## src/rtl/pipe_pkg.sv

```systemverilog
// Shared state and occupancy encoding for the skid-buffered pipeline stage.
package pipe_pkg;

  localparam int unsigned OCC_W = 2;

  typedef enum logic [1:0] {
    EMPTY = 2'd0,
    ONE   = 2'd1,
    FULL  = 2'd2
  } state_e;

  localparam logic [OCC_W-1:0] OCC_EMPTY = 2'd0;
  localparam logic [OCC_W-1:0] OCC_ONE   = 2'd1;
  localparam logic [OCC_W-1:0] OCC_FULL  = 2'd2;

  // Number of held entries for a given state.
  function automatic logic [OCC_W-1:0] occ_of(input state_e s);
    case (s)
      ONE:     return OCC_ONE;
      FULL:    return OCC_FULL;
      default: return OCC_EMPTY;
    endcase
  endfunction

endpackage

```

## src/rtl/pipe_stage_skid_if.sv

```systemverilog
// Upstream/downstream handshake bundle of the skid stage.
interface pipe_stage_skid_if #(
  parameter int unsigned DATA_W = 32,
  parameter int unsigned CTRL_W = 8
);
  import pipe_pkg::*;

  logic              in_valid;
  logic              in_ready;
  logic [DATA_W-1:0] in_data;
  logic [CTRL_W-1:0] in_ctrl;
  logic              out_valid;
  logic              out_ready;
  logic [DATA_W-1:0] out_data;
  logic [CTRL_W-1:0] out_ctrl;
  logic [OCC_W-1:0]  occupancy;

  // Environment side: offers entries and accepts results.
  modport master (
    output in_valid, in_data, in_ctrl, out_ready,
    input  in_ready, out_valid, out_data, out_ctrl, occupancy
  );

  // Stage side.
  modport slave (
    input  in_valid, in_data, in_ctrl, out_ready,
    output in_ready, out_valid, out_data, out_ctrl, occupancy
  );

endinterface

```

## src/rtl/pipe_entry.sv

```systemverilog
// One held entry: valid flag, payload and control bits with load/clear enables.
module pipe_entry #(
  parameter int unsigned DATA_W = 32,
  parameter int unsigned CTRL_W = 8
) (
  input  logic              clk,
  input  logic              reset_n,
  input  logic              i_load,
  input  logic              i_clr,
  input  logic              i_clr_data,
  input  logic [DATA_W-1:0] i_data,
  input  logic [CTRL_W-1:0] i_ctrl,
  output logic              o_valid,
  output logic [DATA_W-1:0] o_data,
  output logic [CTRL_W-1:0] o_ctrl
);

  logic              r_valid;
  logic [DATA_W-1:0] r_data;
  logic [CTRL_W-1:0] r_ctrl;

  // Clearing always drops control; payload survives unless explicitly zeroed.
  always_ff @(posedge clk) begin
    if (!reset_n) begin
      r_valid <= 1'b0;
      r_data  <= '0;
      r_ctrl  <= '0;
    end else if (i_clr) begin
      r_valid <= 1'b0;
      r_ctrl  <= '0;
      if (i_clr_data) r_data <= '0;
    end else if (i_load) begin
      r_valid <= 1'b1;
      r_data  <= i_data;
      r_ctrl  <= i_ctrl;
    end
  end

  assign o_valid = r_valid;
  assign o_data  = r_data;
  assign o_ctrl  = r_ctrl;

endmodule

```

## src/rtl/pipe_stage_skid.sv

```systemverilog
// Two-entry skid pipeline stage: registered in_ready, one-cycle latency, full throughput.
module pipe_stage_skid
  import pipe_pkg::*;
#(
  parameter int unsigned DATA_W   = 32,
  parameter int unsigned CTRL_W   = 8,
  parameter bit          CLR_DATA = 1'b0
) (
  input logic              clk,
  input logic              reset_n,
  input logic              flush,
  pipe_stage_skid_if.slave bus
);

  state_e           r_state;
  state_e           w_state_nxt;
  logic             r_in_ready;
  logic [OCC_W-1:0] r_occ;
  logic             w_in_ready_nxt;
  logic [OCC_W-1:0] w_occ_nxt;

  logic w_in_xfer;
  logic w_out_xfer;
  logic w_clr_data;

  logic              w_main_load, w_main_clr, w_main_valid;
  logic [DATA_W-1:0] w_main_src_data, w_main_data;
  logic [CTRL_W-1:0] w_main_src_ctrl, w_main_ctrl;
  logic              w_skid_load, w_skid_clr, w_skid_valid;
  logic [DATA_W-1:0] w_skid_data;
  logic [CTRL_W-1:0] w_skid_ctrl;

  assign w_in_xfer  = bus.in_valid && r_in_ready;
  assign w_out_xfer = w_main_valid && bus.out_ready;
  assign w_clr_data = flush && CLR_DATA;

  // State register; in_ready and occupancy are registered alongside it.
  always_ff @(posedge clk) begin
    if (!reset_n) begin
      r_state    <= EMPTY;
      r_in_ready <= 1'b1;
      r_occ      <= OCC_EMPTY;
    end else begin
      r_state    <= w_state_nxt;
      r_in_ready <= w_in_ready_nxt;
      r_occ      <= w_occ_nxt;
    end
  end

  // Next state; flush wins over any transfer.
  always_comb begin
    w_state_nxt = r_state;
    if (flush) begin
      w_state_nxt = EMPTY;
    end else begin
      case (r_state)
        EMPTY:   if (w_in_xfer) w_state_nxt = ONE;
        ONE: begin
          if (w_in_xfer && !w_out_xfer)      w_state_nxt = FULL;
          else if (!w_in_xfer && w_out_xfer) w_state_nxt = EMPTY;
        end
        FULL:    if (w_out_xfer) w_state_nxt = ONE;
        default: w_state_nxt = EMPTY;
      endcase
    end
  end

  // Entry enables and next values of the registered status outputs.
  always_comb begin
    w_main_load    = 1'b0;
    w_main_clr     = flush;
    w_skid_load    = 1'b0;
    w_skid_clr     = flush;
    w_in_ready_nxt = (w_state_nxt != FULL);
    w_occ_nxt      = occ_of(w_state_nxt);
    if (!flush) begin
      case (r_state)
        EMPTY: w_main_load = w_in_xfer;
        ONE: begin
          w_main_load = w_in_xfer && w_out_xfer;
          w_main_clr  = w_out_xfer && !w_in_xfer;
          w_skid_load = w_in_xfer && !w_out_xfer;
        end
        FULL: begin
          w_main_load = w_out_xfer;
          w_skid_clr  = w_out_xfer;
        end
        default: begin
        end
      endcase
    end
  end

  // Main refills from the skid whenever the skid holds the older entry.
  assign w_main_src_data = w_skid_valid ? w_skid_data : bus.in_data;
  assign w_main_src_ctrl = w_skid_valid ? w_skid_ctrl : bus.in_ctrl;

  pipe_entry #(.DATA_W(DATA_W), .CTRL_W(CTRL_W)) u_main (
    .clk        (clk),
    .reset_n    (reset_n),
    .i_load     (w_main_load),
    .i_clr      (w_main_clr),
    .i_clr_data (w_clr_data),
    .i_data     (w_main_src_data),
    .i_ctrl     (w_main_src_ctrl),
    .o_valid    (w_main_valid),
    .o_data     (w_main_data),
    .o_ctrl     (w_main_ctrl)
  );

  pipe_entry #(.DATA_W(DATA_W), .CTRL_W(CTRL_W)) u_skid (
    .clk        (clk),
    .reset_n    (reset_n),
    .i_load     (w_skid_load),
    .i_clr      (w_skid_clr),
    .i_clr_data (w_clr_data),
    .i_data     (bus.in_data),
    .i_ctrl     (bus.in_ctrl),
    .o_valid    (w_skid_valid),
    .o_data     (w_skid_data),
    .o_ctrl     (w_skid_ctrl)
  );

  assign bus.in_ready  = r_in_ready;
  assign bus.occupancy = r_occ;
  assign bus.out_valid = w_main_valid;
  assign bus.out_data  = w_main_data;
  assign bus.out_ctrl  = w_main_valid ? w_main_ctrl : '0;

endmodule

```

## src/flat_wrapper.sv

```systemverilog
// flat-port wrapper written by rule: the top's interface ports become plain ports
module pipe_stage_skid_flat import pipe_pkg::*;
#(
  parameter int unsigned DATA_W   = 32,
  parameter int unsigned CTRL_W   = 8,
  parameter bit          CLR_DATA = 1'b0
)
  (clk, reset_n, flush, bus_in_valid, bus_in_data, bus_in_ctrl, bus_out_ready, bus_in_ready, bus_out_valid, bus_out_data, bus_out_ctrl, bus_occupancy);
  pipe_stage_skid_if #(.DATA_W(DATA_W), .CTRL_W(CTRL_W)) bus_i ();
  input logic clk;
  input logic reset_n;
  input logic flush;
  input wire logic [$bits(bus_i.in_valid)-1:0] bus_in_valid;
  input wire logic [$bits(bus_i.in_data)-1:0] bus_in_data;
  input wire logic [$bits(bus_i.in_ctrl)-1:0] bus_in_ctrl;
  input wire logic [$bits(bus_i.out_ready)-1:0] bus_out_ready;
  output wire logic [$bits(bus_i.in_ready)-1:0] bus_in_ready;
  output wire logic [$bits(bus_i.out_valid)-1:0] bus_out_valid;
  output wire logic [$bits(bus_i.out_data)-1:0] bus_out_data;
  output wire logic [$bits(bus_i.out_ctrl)-1:0] bus_out_ctrl;
  output wire logic [$bits(bus_i.occupancy)-1:0] bus_occupancy;
  assign bus_i.in_valid = bus_in_valid;
  assign bus_i.in_data = bus_in_data;
  assign bus_i.in_ctrl = bus_in_ctrl;
  assign bus_i.out_ready = bus_out_ready;
  assign bus_in_ready = bus_i.in_ready;
  assign bus_out_valid = bus_i.out_valid;
  assign bus_out_data = bus_i.out_data;
  assign bus_out_ctrl = bus_i.out_ctrl;
  assign bus_occupancy = bus_i.occupancy;
  pipe_stage_skid #(.DATA_W(DATA_W), .CTRL_W(CTRL_W), .CLR_DATA(CLR_DATA)) u_core (.clk(clk), .reset_n(reset_n), .flush(flush), .bus(bus_i));
endmodule
```

## config.mk

```make
export PLATFORM = ihp-sg13g2
export DESIGN_NAME = pipe_stage_skid_flat
export DESIGN_NICKNAME = d
export VERILOG_FILES = /design/src/rtl/pipe_pkg.sv /design/src/rtl/pipe_stage_skid_if.sv /design/src/rtl/pipe_entry.sv /design/src/rtl/pipe_stage_skid.sv /design/src/flat_wrapper.sv
export SDC_FILE = /design/constraint.sdc
export NUM_CORES = 1
export LEC_CHECK = 0
export BUFFER_PORTS_ARGS = -buffer_cell sg13g2_buf_2
export CAP_MARGIN = 25
export CORE_MARGIN = 18
export CORE_UTILIZATION = 40
export DETAILED_ROUTE_END_ITERATION = 10
export PLACE_DENSITY = 0.63
export REMOVE_ABC_BUFFERS = 1
export SYNTH_ARGS = -nofsm -noshare
export SYNTH_HDL_FRONTEND = slang
export SYNTH_HIERARCHICAL = 1
export SYNTH_SLANG_ARGS = --single-unit
```

## constraint.sdc

```tcl
create_clock -name clk -period 2.2 [get_ports clk]
set_clock_uncertainty 0.2 [all_clocks]
set_input_delay 0.11 -clock clk [delete_from_list [all_inputs] [get_ports clk]]
set_output_delay 0.11 -clock clk [all_outputs]
set_load 0.005 [all_outputs]
```

* Yosys cells after proc, flatten, opt, wreduce, memory -nomap -nowiden
Cells that the tools add are included.
** Storage, ports and cells
- Bits in registers :: 87
- Bits in latches :: 0
- RAM bits :: 0
- Bits in read-only memories :: 0
- Input bits :: 45
- Logic and storage cells :: 51
- Memories kept :: 0
** Cells by class
- Add/sub/neg operators :: 0
- Multipliers :: 0
- Divide/modulo/power cells :: 0
- Order comparisons :: 0
- Eq/ne operators :: 5
- Shifts and indexed selects :: 0
- Multiplexer cells :: 22
- Bitwise gates (word level) :: 3
- Reductions and logical operators :: 12
** Operators by type and width (count)
- two-way mux 32 bit :: 5
- two-way mux 8 bit :: 2
- two-way mux 2 bit :: 5
- two-way mux 1 bit :: 7
- one-hot mux 2 bit (3 select lines) :: 1
- logical AND 1 bit :: 5
- equality test 2 x 1 -> 1 bit, second input constant :: 2
- equality test 2 bit, second input constant :: 2
- one-hot mux 2 bit (2 select lines) :: 1
- AND reduction 2 bit :: 2
- OR reduction 2 bit :: 2
- NOT 1 bit :: 3
- one-hot mux 1 bit (3 select lines) :: 1
- zero test 1 bit :: 2
- zero test 2 bit :: 1
- inequality test 2 bit, second input constant :: 1

* Longest topological paths before layout
Gate-level depths: netlist (run 1).
- Depth after elaboration :: 9
- Depth in mapped cells :: 11
- Mapped depth without buffers :: 6

* Cells and area by module
The synthesis (run 1) kept the hierarchy.
** Modules (own cells, without submodules)
- pipe_entry :: instances 2, cells an instance 184, area an instance 3280.4 µm², sequential area each 2008.5 µm²
- pipe_stage_skid :: instances 1, cells an instance 89, area an instance 1466.0 µm², sequential area each 244.9 µm²

* Worst setup path after synthesis (run 1)
Ideal clock, no wire load.
- Kind :: reg-to-reg
- Start point :: register u_core.u_main.r_valid (netlist: u_core/u_main/o_valid)
- End point :: register u_core.u_skid.r_data[0] (netlist: u_core/u_skid/o_data[0])
- Setup time :: 0.122 ns
- Arrival time :: 1.187 ns
- Setup slack :: 0.692 ns
- Cell stages (with the launch flop) :: 11
- Clock period less this slack :: 1.508 ns
- Path through :: dfrbpq_1 -> buf_8 -> and2_2 -> nor4_1 -> buf_8 -> nor2b_1 -> buf_4 -> a21o_1 -> buf_4 -> buf_8 -> o21ai_1
** Between the ends
- Cells in the longest elaborated chain, start to end :: 6
- Elaborated cells between the ends (all ways) :: 9
- Classes of those cells :: mux: 4; bitwise: 1; reduce/logical: 4
** RTL lines
- start, declared :: RTL line pipe_entry.sv:18 : logic r_valid;
- start signal, assigned :: RTL line pipe_entry.sv:25 : r_valid <= 1'b0;
- start signal, assigned :: RTL line pipe_entry.sv:29 : r_valid <= 1'b0;
- start signal, assigned :: RTL line pipe_entry.sv:33 : r_valid <= 1'b1;
- logical AND 1 bit :: RTL line pipe_stage_skid.sv:34 : assign w_out_xfer = w_main_valid && bus.out_ready;
- zero test 1 bit :: RTL line pipe_stage_skid.sv:82 : w_skid_load = w_in_xfer && !w_out_xfer;
- logical AND 1 bit :: RTL line pipe_stage_skid.sv:82
- two-way mux 1 bit :: RTL line pipe_stage_skid.sv:77 : case (r_state)
- two-way mux 1 bit :: RTL line pipe_stage_skid.sv:76 : if (!flush) begin
- named net u_core.w_skid_load :: RTL line pipe_stage_skid.sv:29 : logic w_skid_load, w_skid_clr, w_skid_valid;
- AND reduction 2 bit (no source line)
- end signal, assigned :: RTL line pipe_entry.sv:34 : r_data <= i_data;
- end, declared :: RTL line pipe_entry.sv:19 : logic [DATA_W-1:0] r_data;
The timed path passes the listed nets, and every way through them passes these cells.
A chain may end at the register's enable or synchronous reset.

* Worst setup path after layout (run 1)
- Start point :: input port bus_in_valid
- End point :: register u_core.u_skid.r_data[30] (netlist: u_core/u_skid/o_data[30])
** Between the ends
- Cells in the longest elaborated chain, start to end :: 5
** RTL lines
- start, declared :: RTL line flat_wrapper.sv:13 : input wire logic [$bits(bus_i.in_valid)-1:0] bus_in_valid;
- logical AND 1 bit :: RTL line pipe_stage_skid.sv:33 : assign w_in_xfer = bus.in_valid && r_in_ready;
- logical AND 1 bit :: RTL line pipe_stage_skid.sv:82
- two-way mux 1 bit :: RTL line pipe_stage_skid.sv:77
- two-way mux 1 bit :: RTL line pipe_stage_skid.sv:76
- named net u_core.w_skid_load :: RTL line pipe_stage_skid.sv:29
- AND reduction 2 bit (no source line)
The timed path passes the listed nets, and every way through them passes these cells.

==> flow_summary.json, run 1 <==
{
  "status": "finished, violations left",
  "violations": "fanout limit",
  "numPortBuffers": 88,
  "slew_viol_final": 0,
  "synth_area_leader_cell": "dfrbpq_1",
  "seq_area_frac_synth_pct": 53.10,
  "gp_congestion": 0.5017,
  "fin_util_pct": 55.57,
  "dr_total_vias": 3768,
  "drtAntennaViolNets": 0,
  "path_delay_family": "buffers and inverters",
  "htree_levels": 4,
  "cts_made_buffers": 17,
  "worstPathArrival_ns": 2.03,
  "grt_setup_unrepaired": "no",
  "fin_area_um2": 10970,
  "cts.path.max_buffers": 2,
  "grt_pass1_vias": 3925,
  "grt_max_degree": 17,
  "postSynthCellCount": 457,
  "netlist.area_leader.share_pct": 53.10,
  "drv_fanout": 1,
  "drt_iter0_drc": 171,
  "clk_latency_ns": 0.30,
  "wl_metal3_um": 6474,
  "initial_core_util_pct": 40.67,
  "routed_wl_um": 15400,
  "worst_slew_pin_slew_ns": 0.2349,
  "min_path_type": "reg -> reg",
  "core_um2": 19740,
  "synth-seq-cells": 87,
  "crit_path_start_kind": "input port",
  "hold_viol": 0,
  "period_needed_ns": 2.044,
  "drv_cap": 0,
  "p_leak_nw": 621.1,
  "synth_area_leaders": "dfrbpq_1 (53%), mux2_1 (9.0%), nand3_1 (7.5%)",
  "antenna_found_initial": 0,
  "cpMaxStageDelayCell": "dlygate4sd3_1",
  "wl_per_cell_um": 21.39,
  "first_pass_iters": 4,
  "cts_tree": "done",
  "ir_worst_vdd_uv": 13100,
  "syn2layout_area_growth_pct": 36.64,
  "rows": 37,
  "avgSynthCellArea_um2": 17.56,
  "grt_overflow": 0,
  "worstPathMaxFanout": 7,
  "fmax_mhz": 489.2,
  "drc": 0,
  "synth_cell_type_count": 24,
  "syn-cell-area_um2": 8027,
  "relSlewSlack_pct": 90.63,
  "tns_ns": 0,
  "final_nets": 758,
  "grt_usage_pct": 6.751,
  "die_w_um": 177.7,
  "wl_metal2_um": 8767,
  "grt_pass1_wl_um": 24540,
  "pin_count": 89,
  "antennaDiodeCount": 0,
  "clockRootBuffer": "buf_8",
  "tapCellCount": 0,
  "vias_per_cell": 5.233,
  "clk_pin_slew_ns": 0.03,
  "cpPeakStageDelay_ns": 0.40,
  "route.metal4.wl_um": 157,
  "period_share_pct": 92.91,
  "die_height_um": 177.7,
  "drive_gt1_share_pct": 16.11,
  "power_density_nw_per_um2": 368.1,
  "place_hpwl_um": 11580,
  "setup_slack_ns": 0.1560,
  "place_area_um2": 9359,
  "dp_slack_ns": 0.3149,
  "finalSetupViolations": 0,
  "cts_sinks": 87,
  "ys_warn_count": 6,
  "crit_path_cell_trace": "dlygate4sd3_1 -> buf_2 -> nand3b_1 -> nor4_2 -> nor2b_1 -> buf_1 -> buf_1 -> nand3_1 -> o21ai_1 -> dlygate4sd3_1",
  "worstSetupPathType": "in -> reg",
  "path_buf_inv": 5,
  "cp.required_ns": 2.18,
  "die_area_um2": 31560,
  "end_kind": "flip-flop"
}
cell usage after synthesis (all sizes together):
cell,n
or4,1
buf,40
o21ai,64
nand3,66
nand3b,2
tielo,1
nor2b,7
mux2,40
a21o,3
a21oi,18
tiehi,3
inv,1
nand4,3
and2,10
dfrbpq,87
nand2b,22
nor4,1
nor2,5
nand2,83
stage by stage:
step / total power, mW / cells / hold WS, ns
final: 4.037 / 720 / 0.09070
after global routing: 4.161 / 720 / 0.1084
after CTS: 4.074 / 720 / 0.09412
after detailed placement: 2.401 / 645 / 0.08456
after global placement: 2.399 / 645 / 0.08087
after floorplan: 2.289 / 502 / 0.008588
logic make-up (layout without fill, tap and decap cells):
family / count (synthesis) / in the layout / synth area share [%]
other: 4 / 89 / 0.3617
AO/OA/AOI/OAI: 85 / 85 / 9.742
buffers and inverters: 41 / 219 / 6.781
flip-flops: 87 / 87 / 53.10
AND/OR/NAND/NOR: 200 / 200 / 20.98
multiplexers: 40 / 40 / 9.042
timing repair:
item | CTS | global route
hold buffers | 49 | 0
gates resized for setup | 0 | 1
setup buffers | 0 | 0
setup endpoints to repair | 0 | 3
endpoints found under the hold margin | 86 | 0
tightest hold or removal path: cells and delay by family, from the launching register on:
family	cells	cell delay, ns
AO/OA/AOI/OAI	1	0.05
flip-flops	1	0.18
AND/OR/NAND/NOR	1	0.04
sequential cells by signal (all words and copies together), names as in the netlist:
| register | flops |
|---|---|
| u_core/r_state | 2 |
| u_core/u_skid/o_data | 32 |
| u_core/u_main/o_valid | 1 |
| u_core/u_main/o_ctrl | 8 |
| u_core/u_skid/o_valid | 1 |
| u_core/u_skid/o_ctrl | 8 |
| u_core/u_main/o_data | 32 |
| u_core/bus.occupancy | 2 |
| u_core/bus.in_ready | 1 |
cell type report:
type / instances / area (um^2)
fill: 1081 / 8769
sequential: 87 / 4262
multi-input combinational: 325 / 3202
timing repair buffer: 192 / 2054
clock buffer: 17 / 749.3
tie: 89 / 645.9
clock inverter: 9 / 48.99
inverter: 1 / 5.443
cell usage in the layout (no fill, tap or decap), drive strengths merged:
cell type | netlist | final
or4 | 1 | 1
and2 | 10 | 10
nand3 | 66 | 66
dlygate4sd3 | 0 | 49
inv | 1 | 10
a21o | 3 | 3
dfrbpq | 87 | 87
nand3b | 2 | 2
a21oi | 18 | 18
tiehi | 3 | 87
nor2 | 5 | 5
mux2 | 40 | 40
tielo | 1 | 2
nor4 | 1 | 1
o21ai | 64 | 64
buf | 40 | 160
nand4 | 3 | 3
nand2b | 22 | 22
nor2b | 7 | 7
nand2 | 83 | 83
power breakdown:
part | switching [mW] | total [mW] | internal, mW
combinational | 0.120 | 0.249 | 0.128
clock | 0.505 | 1.60 | 1.10
sequential | 0.00968 | 2.18 | 2.17
total | 0.635 | 4.04 | 3.40
routing by layer:
layer / share of wire, % / up-vias / GRT usage (%)
Metal5: 0 / - / 0
Metal4: 1.0 / 0 / 0
Metal3: 42 / 34 / 10.39
Metal2: 57 / 1673 / 17.40
Metal1: - / 2061 / -
final timing paths:
path              slack [ns]                      from                       end  cells after the start
setup / recovery        0.16              bus_in_valid  u_core/u_skid/o_data[30]                     10
hold / removal          0.09  u_core/u_main/o_data[30]  u_core/u_main/o_data[30]                      2
setup reg to reg        0.18         u_core/r_state[1]  u_core/u_skid/o_data[30]                      8
hold reg to reg         0.09  u_core/u_main/o_data[30]  u_core/u_main/o_data[30]                      2
Power figures use the tool's default switching activity.
==> inputs of run 2 (changes only) <==
--- a/config.mk
+++ b/config.mk
@@ -9,6 +9,7 @@
 export CAP_MARGIN = 25
 export CORE_MARGIN = 18
 export CORE_UTILIZATION = 40
+export CTS_BUF_LIST = sg13g2_buf_2 sg13g2_buf_4 sg13g2_buf_8
 export DETAILED_ROUTE_END_ITERATION = 10
 export PLACE_DENSITY = 0.63
 export REMOVE_ABC_BUFFERS = 1
==> run 2 against run 1 <==
The run still ends with fanout limit unresolved. Global-route usage down 0.12 points. Hold slack lost 0.077 ns. Sequential power barely moved. Cell count fell by 0.69%. Setup slack better by 0.014 ns. Non-clock buffer count shrank 5. Core utilization decreased by 2.2 points. Clock power fell by 38%.
==> flow_summary.json, run 2 (same netlist as run 1, synthesis figures left out) <==
{
  "status": "finished, violations left",
  "violations": "fanout limit",
  "relSlewSlack_pct": 90.59,
  "final_cell_mix": "buf_2 (92), dfrbpq_1 (87), tiehi (87)",
  "drtAntennaViolNets": 0,
  "hold_depth": 4,
  "grt_pass1_wl_um": 24240,
  "fmax_mhz": 492.6,
  "die_w_um": 177.7,
  "pin_count": 89,
  "grt_pass1_vias": 3912,
  "die_height_um": 177.7,
  "r2r_cells": 8,
  "power_density_nw_per_um2": 324.5,
  "cts_sinks": 87,
  "cts_tree": "done",
  "cts_setup_buffers": 0,
  "htree_levels": 4,
  "drv_cap": 0,
  "final_nets": 753,
  "ir_worst_vdd_uv": 5504,
  "antennaDiodeCount": 0,
  "clockRootBuffer": "buf_8",
  "drive_gt1_share_pct": 16.22,
  "grt_setup_unrepaired": "no",
  "rows": 37,
  "fin_area_um2": 10540,
  "cp.required_ns": 2.11,
  "end_kind": "flip-flop",
  "gp_congestion": 0.5017,
  "initial_core_util_pct": 40.67,
  "grt_overflow": 0,
  "hold-path-endpoint": "u_core/bus.occupancy[1]",
  "multi_input_area_um2": 3202,
  "grt_max_degree": 17,
  "reg2reg_to": "u_core/u_skid/o_data[29]",
  "routed_wl_um": 15130,
  "tns_ns": 0,
  "die_area_um2": 31560,
  "drt_iter0_drc": 155,
  "dr_total_vias": 3725,
  "r2r_setup_slack_ns": 0.18,
  "min_from": "bus_in_valid",
  "fin_util_pct": 53.39,
  "antenna_found_initial": 0,
  "grt_usage_pct": 6.635,
  "core_um2": 19740,
  "wl_per_cell_um": 21.17,
  "worst_slew_pin_slew_ns": 0.2358,
  "drv_fanout": 1,
  "clk_pin_slew_ns": 0.03,
  "first_pass_iters": 4,
  "worstPathArrival_ns": 1.94,
  "final_common_cell": "buf_2",
  "clk_latency_ns": 0.23,
  "worstSetupPathType": "in -> reg",
  "fin_cells": 715,
  "worstPathMaxFanout": 7,
  "crit_path_start_kind": "input port",
  "r2r-start": "u_core/r_state[1]",
  "syn2layout_area_growth_pct": 31.28,
  "fillers": 1110,
  "cts.path.max_buffers": 2,
  "period_share_pct": 92.27,
  "hold_viol": 0,
  "period_needed_ns": 2.030,
  "regArea_um2": 4262,
  "tapCellCount": 0,
  "place_area_um2": 9359,
  "slew_viol_final": 0,
  "min_path_type": "in -> reg",
  "drc": 0,
  "cts_made_buffers": 17,
  "numPortBuffers": 88,
  "place_hpwl_um": 11580,
  "p_leak_nw": 636.5,
  "finalSetupViolations": 0,
  "vias_per_cell": 5.210,
  "place_inst": 645
}
run 2: cell count changes in the layout (fill, tap and decap cells not counted), sizes merged:
| cell | before | now |
|---|---|---|
| dlygate4sd3 | 49 | 44 |
run 2: cell type report:
type | count | share of cell area, %
flip-flops and latches | 87 | 40.44
multi-input cells | 325 | 30.39
repair buffers | 187 | 18.72
tie cells | 89 | 6.129
clock buffers | 17 | 3.805
clock inverters | 9 | 0.4649
inverters | 1 | 0.05165
run 2: through the flow:
stage | setup slack [ns] | hold WS (ns) | total power [mW]
3_5_place_dp | 0.3149 | 0.08456 | 2.401
4_1_cts | 0.07475 | 0.003879 | 3.453
6_report | 0.1701 | 0.01414 | 3.420
5_1_grt | 0.05600 | 0.01753 | 3.531
2_1_floorplan | -0.5906 | 0.008588 | 2.289
3_3_place_gp | 0.3794 | 0.08087 | 2.399
run 2: power breakdown:
group	internal [mW]	switching [mW]	total, mW
sequential	2.17	0.00957	2.18
combinational	0.126	0.119	0.245
clock	0.575	0.417	0.993
total	2.87	0.546	3.42
run 2: how the worst max path moves through the flow:
stage | slack, ns | start | endpoint | depth (start not counted)
floorplan | -0.59 | u_core/u_main/o_valid | u_core/u_skid/o_data[0] | 5
global placement | 0.38 | u_core/bus.in_ready | u_core/u_main/o_data[31] | 9
detailed placement | 0.31 | u_core/bus.in_ready | u_core/u_main/o_data[15] | 9
CTS | 0.07 | bus_out_ready | u_core/u_skid/o_data[29] | 10
global route | 0.06 | u_core/bus.in_ready | u_core/u_skid/o_data[29] | 8
finish | 0.17 | bus_out_ready | u_core/u_skid/o_data[29] | 10
run 2: metal layers:
layer / routed length (um) / global-route usage, %
Metal3: 6405 / 10.34
Metal2: 8612 / 16.94
Metal4: 116 / 0
Metal5: 0 / 0
run 2: repair_timing:
item                                    CTS  global route
endpoints found under the setup margin    0             1
resized for setup                         0             1
endpoints found under the hold margin    85             0
hold buffers                             44             0
run 2: critical path, cell delays in order:
cell	delay, ns
dlygate4sd3_1	0.36
buf_2	0.08
and2_2	0.11
nor4_2	0.18
nor2b_1	0.17
buf_1	0.18
buf_1	0.19
nand3_1	0.11
o21ai_1	0.05
dlygate4sd3_1	0.39
==> inputs of run 3 (changes only) <==
--- a/config.mk
+++ b/config.mk
@@ -12,6 +12,7 @@
 export CTS_BUF_LIST = sg13g2_buf_2 sg13g2_buf_4 sg13g2_buf_8
 export DETAILED_ROUTE_END_ITERATION = 10
 export PLACE_DENSITY = 0.63
+export RECOVER_POWER = 50
 export REMOVE_ABC_BUFFERS = 1
 export SYNTH_ARGS = -nofsm -noshare
 export SYNTH_HDL_FRONTEND = slang
==> run 3 against run 2 <==
Register-to-register slack hardly changed. The flow still finishes with violations (fanout limit). Flip-flop and latch count stayed put. Critical path depth stayed put. Cell count stayed put. Critical path type unchanged. Final area is 0.81% lower.
==> flow_summary.json, run 3 (same netlist as run 1, synthesis figures left out) <==
{
  "routed_wl_um": 15070,
  "period_share_pct": 92.02,
  "route.metal4.wl_um": 76,
  "hold_viol": 0,
  "cts_tree": "done",
  "crit_path_start_kind": "input port",
  "pwr-share-seq_pct": 63.8,
  "p_leak_nw": 634.9,
  "drv_cap": 0,
  "drv_fanout": 1,
  "cts_made_buffers": 17,
  "wl_per_cell_um": 21.08,
  "end_kind": "flip-flop",
  "sw_frac_of_total_pct": 16.00,
  "wl_metal2_um": 8620,
  "power_density_nw_per_um2": 326.9,
  "syn2layout_area_growth_pct": 30.22,
  "worstPathMaxFanout": 7,
  "drc": 0,
  "initial_core_util_pct": 40.67,
  "final_cell_mix": "buf_1 (93), dfrbpq_1 (87), tiehi (87)",
  "grt_pass1_wl_um": 24240,
  "numPortBuffers": 88,
  "gp_congestion": 0.5017,
  "worstSetupPathType": "in -> reg",
  "tapCellCount": 0,
  "vias_per_cell": 5.180,
  "top_layer": "Metal4",
  "violations": "fanout limit",
  "place_area_um2": 9359,
  "rows": 37,
  "power_mw": 3.417,
  "switchingPower_uw": 546.8,
  "grt_max_degree": 17,
  "fin_area_um2": 10450,
  "min_from": "bus_in_valid",
  "finalSetupViolations": 0,
  "first_pass_iters": 4,
  "cts.path.max_buffers": 2,
  "clockRootBuffer": "buf_8",
  "clk_latency_ns": 0.23,
  "antenna_found_initial": 0,
  "fmax_mhz": 494.0,
  "drt_iter0_drc": 171,
  "die_height_um": 177.7,
  "pwr-share-comb_pct": 7.1,
  "drtAntennaViolNets": 0,
  "r2r-start": "u_core/r_state[1]",
  "die_w_um": 177.7,
  "hold-path-endpoint": "u_core/bus.occupancy[1]",
  "min_path_type": "in -> reg",
  "period_needed_ns": 2.024,
  "pin_count": 89,
  "fillers": 1132,
  "htree_levels": 4,
  "final_nets": 753,
  "worstPathArrival_ns": 1.94,
  "wl_metal3_um": 6377,
  "final_common_cell": "buf_1",
  "grt_overflow": 0,
  "cp.required_ns": 2.11,
  "dr_total_vias": 3704,
  "r2r_cells": 8,
  "drive_gt1_share_pct": 9.790,
  "reg2reg_to": "u_core/u_skid/o_data[29]",
  "clock_power_share_pct": 29.1,
  "hold_depth": 4,
  "die_area_um2": 31560,
  "relSlewSlack_pct": 90.57,
  "slew_viol_final": 0,
  "tns_ns": 0,
  "core_um2": 19740,
  "ir_worst_vdd_uv": 5496,
  "place_hpwl_um": 11580,
  "grt_setup_unrepaired": "no",
  "r2r_setup_slack_ns": 0.19,
  "worst_slew_pin_slew_ns": 0.2365,
  "p_int_mw": 2.869,
  "status": "finished, violations left",
  "grt_pass1_vias": 3912,
  "clk_pin_slew_ns": 0.03,
  "cts_sinks": 87,
  "grt_usage_pct": 6.635,
  "antennaDiodeCount": 0
}
## run 3: cell types whose count changed in the layout (fill, tap and decap cells not counted)
cell,change
nor2_1,+1
buf_1,+45
buf_2,-45
nor2_2,-1
## run 3: power by group through the flow
stage	sequential [mW]	clock (mW)	combinational, mW
6_report	2.18	0.994	0.241
2_1_floorplan	2.20	0	0.0869
3_5_place_dp	2.20	0	0.198
3_3_place_gp	2.20	0	0.197
4_1_cts	2.18	1.03	0.245
5_1_grt	2.18	1.08	0.268
## run 3: per-layer routing
metal   global-route usage, %  vias up
Metal5                      0        -
Metal4                      0        0
Metal3                  10.34       18
Metal2                  16.94     1638
Metal1                      -     2048
## run 3: critical path: stages
cell and delay [ns]:
dlygate4sd3_1 0.36, buf_2 0.08, and2_2 0.11, nor4_2 0.18, nor2b_1 0.17, buf_1 0.18
buf_1 0.20, nand3_1 0.11, o21ai_1 0.05, dlygate4sd3_1 0.39
## run 3: area by class of cell
cell class	instances	area (um^2)	area share (%)
timing repair buffer	187	1891	18.09
multi-input combinational	325	3199	30.60
sequential	87	4262	40.77
clock buffer	17	401.0	3.836
tie	89	645.9	6.179
inverter	1	5.443	0.05207
clock inverter	9	48.99	0.4687
## run 3: timing repair
| action | CTS | global route |
|---|---|---|
| endpoints found under the setup margin | 0 | 1 |
| endpoints found under the hold margin | 85 | 0 |
| resized for setup | 0 | 1 |
| setup buffers | 0 | 0 |
| hold buffers | 44 | 0 |
## run 3: worst max path at each step
stage                                from                  endpoint  slack, ns
floorplan           u_core/u_main/o_valid   u_core/u_skid/o_data[0]      -0.59
global placement      u_core/bus.in_ready  u_core/u_main/o_data[31]       0.38
detailed placement    u_core/bus.in_ready  u_core/u_main/o_data[15]       0.31
CTS                         bus_out_ready  u_core/u_skid/o_data[29]       0.07
global route          u_core/bus.in_ready  u_core/u_skid/o_data[29]       0.07
finish                      bus_out_ready  u_core/u_skid/o_data[29]       0.18
## run 3: stage by stage
stage | setup WS, ns | utilization [%] | std cells | hold WS (ns)
2_1_floorplan | -0.5906 | - | 502 | 0.008588
3_3_place_gp | 0.3794 | 47.42 | 645 | 0.08087
3_5_place_dp | 0.3149 | 47.42 | 645 | 0.08456
4_1_cts | 0.07475 | 53.34 | 715 | 0.003879
5_1_grt | 0.06508 | 52.96 | 715 | 0.01767
6_report | 0.1755 | 52.96 | 715 | 0.01307
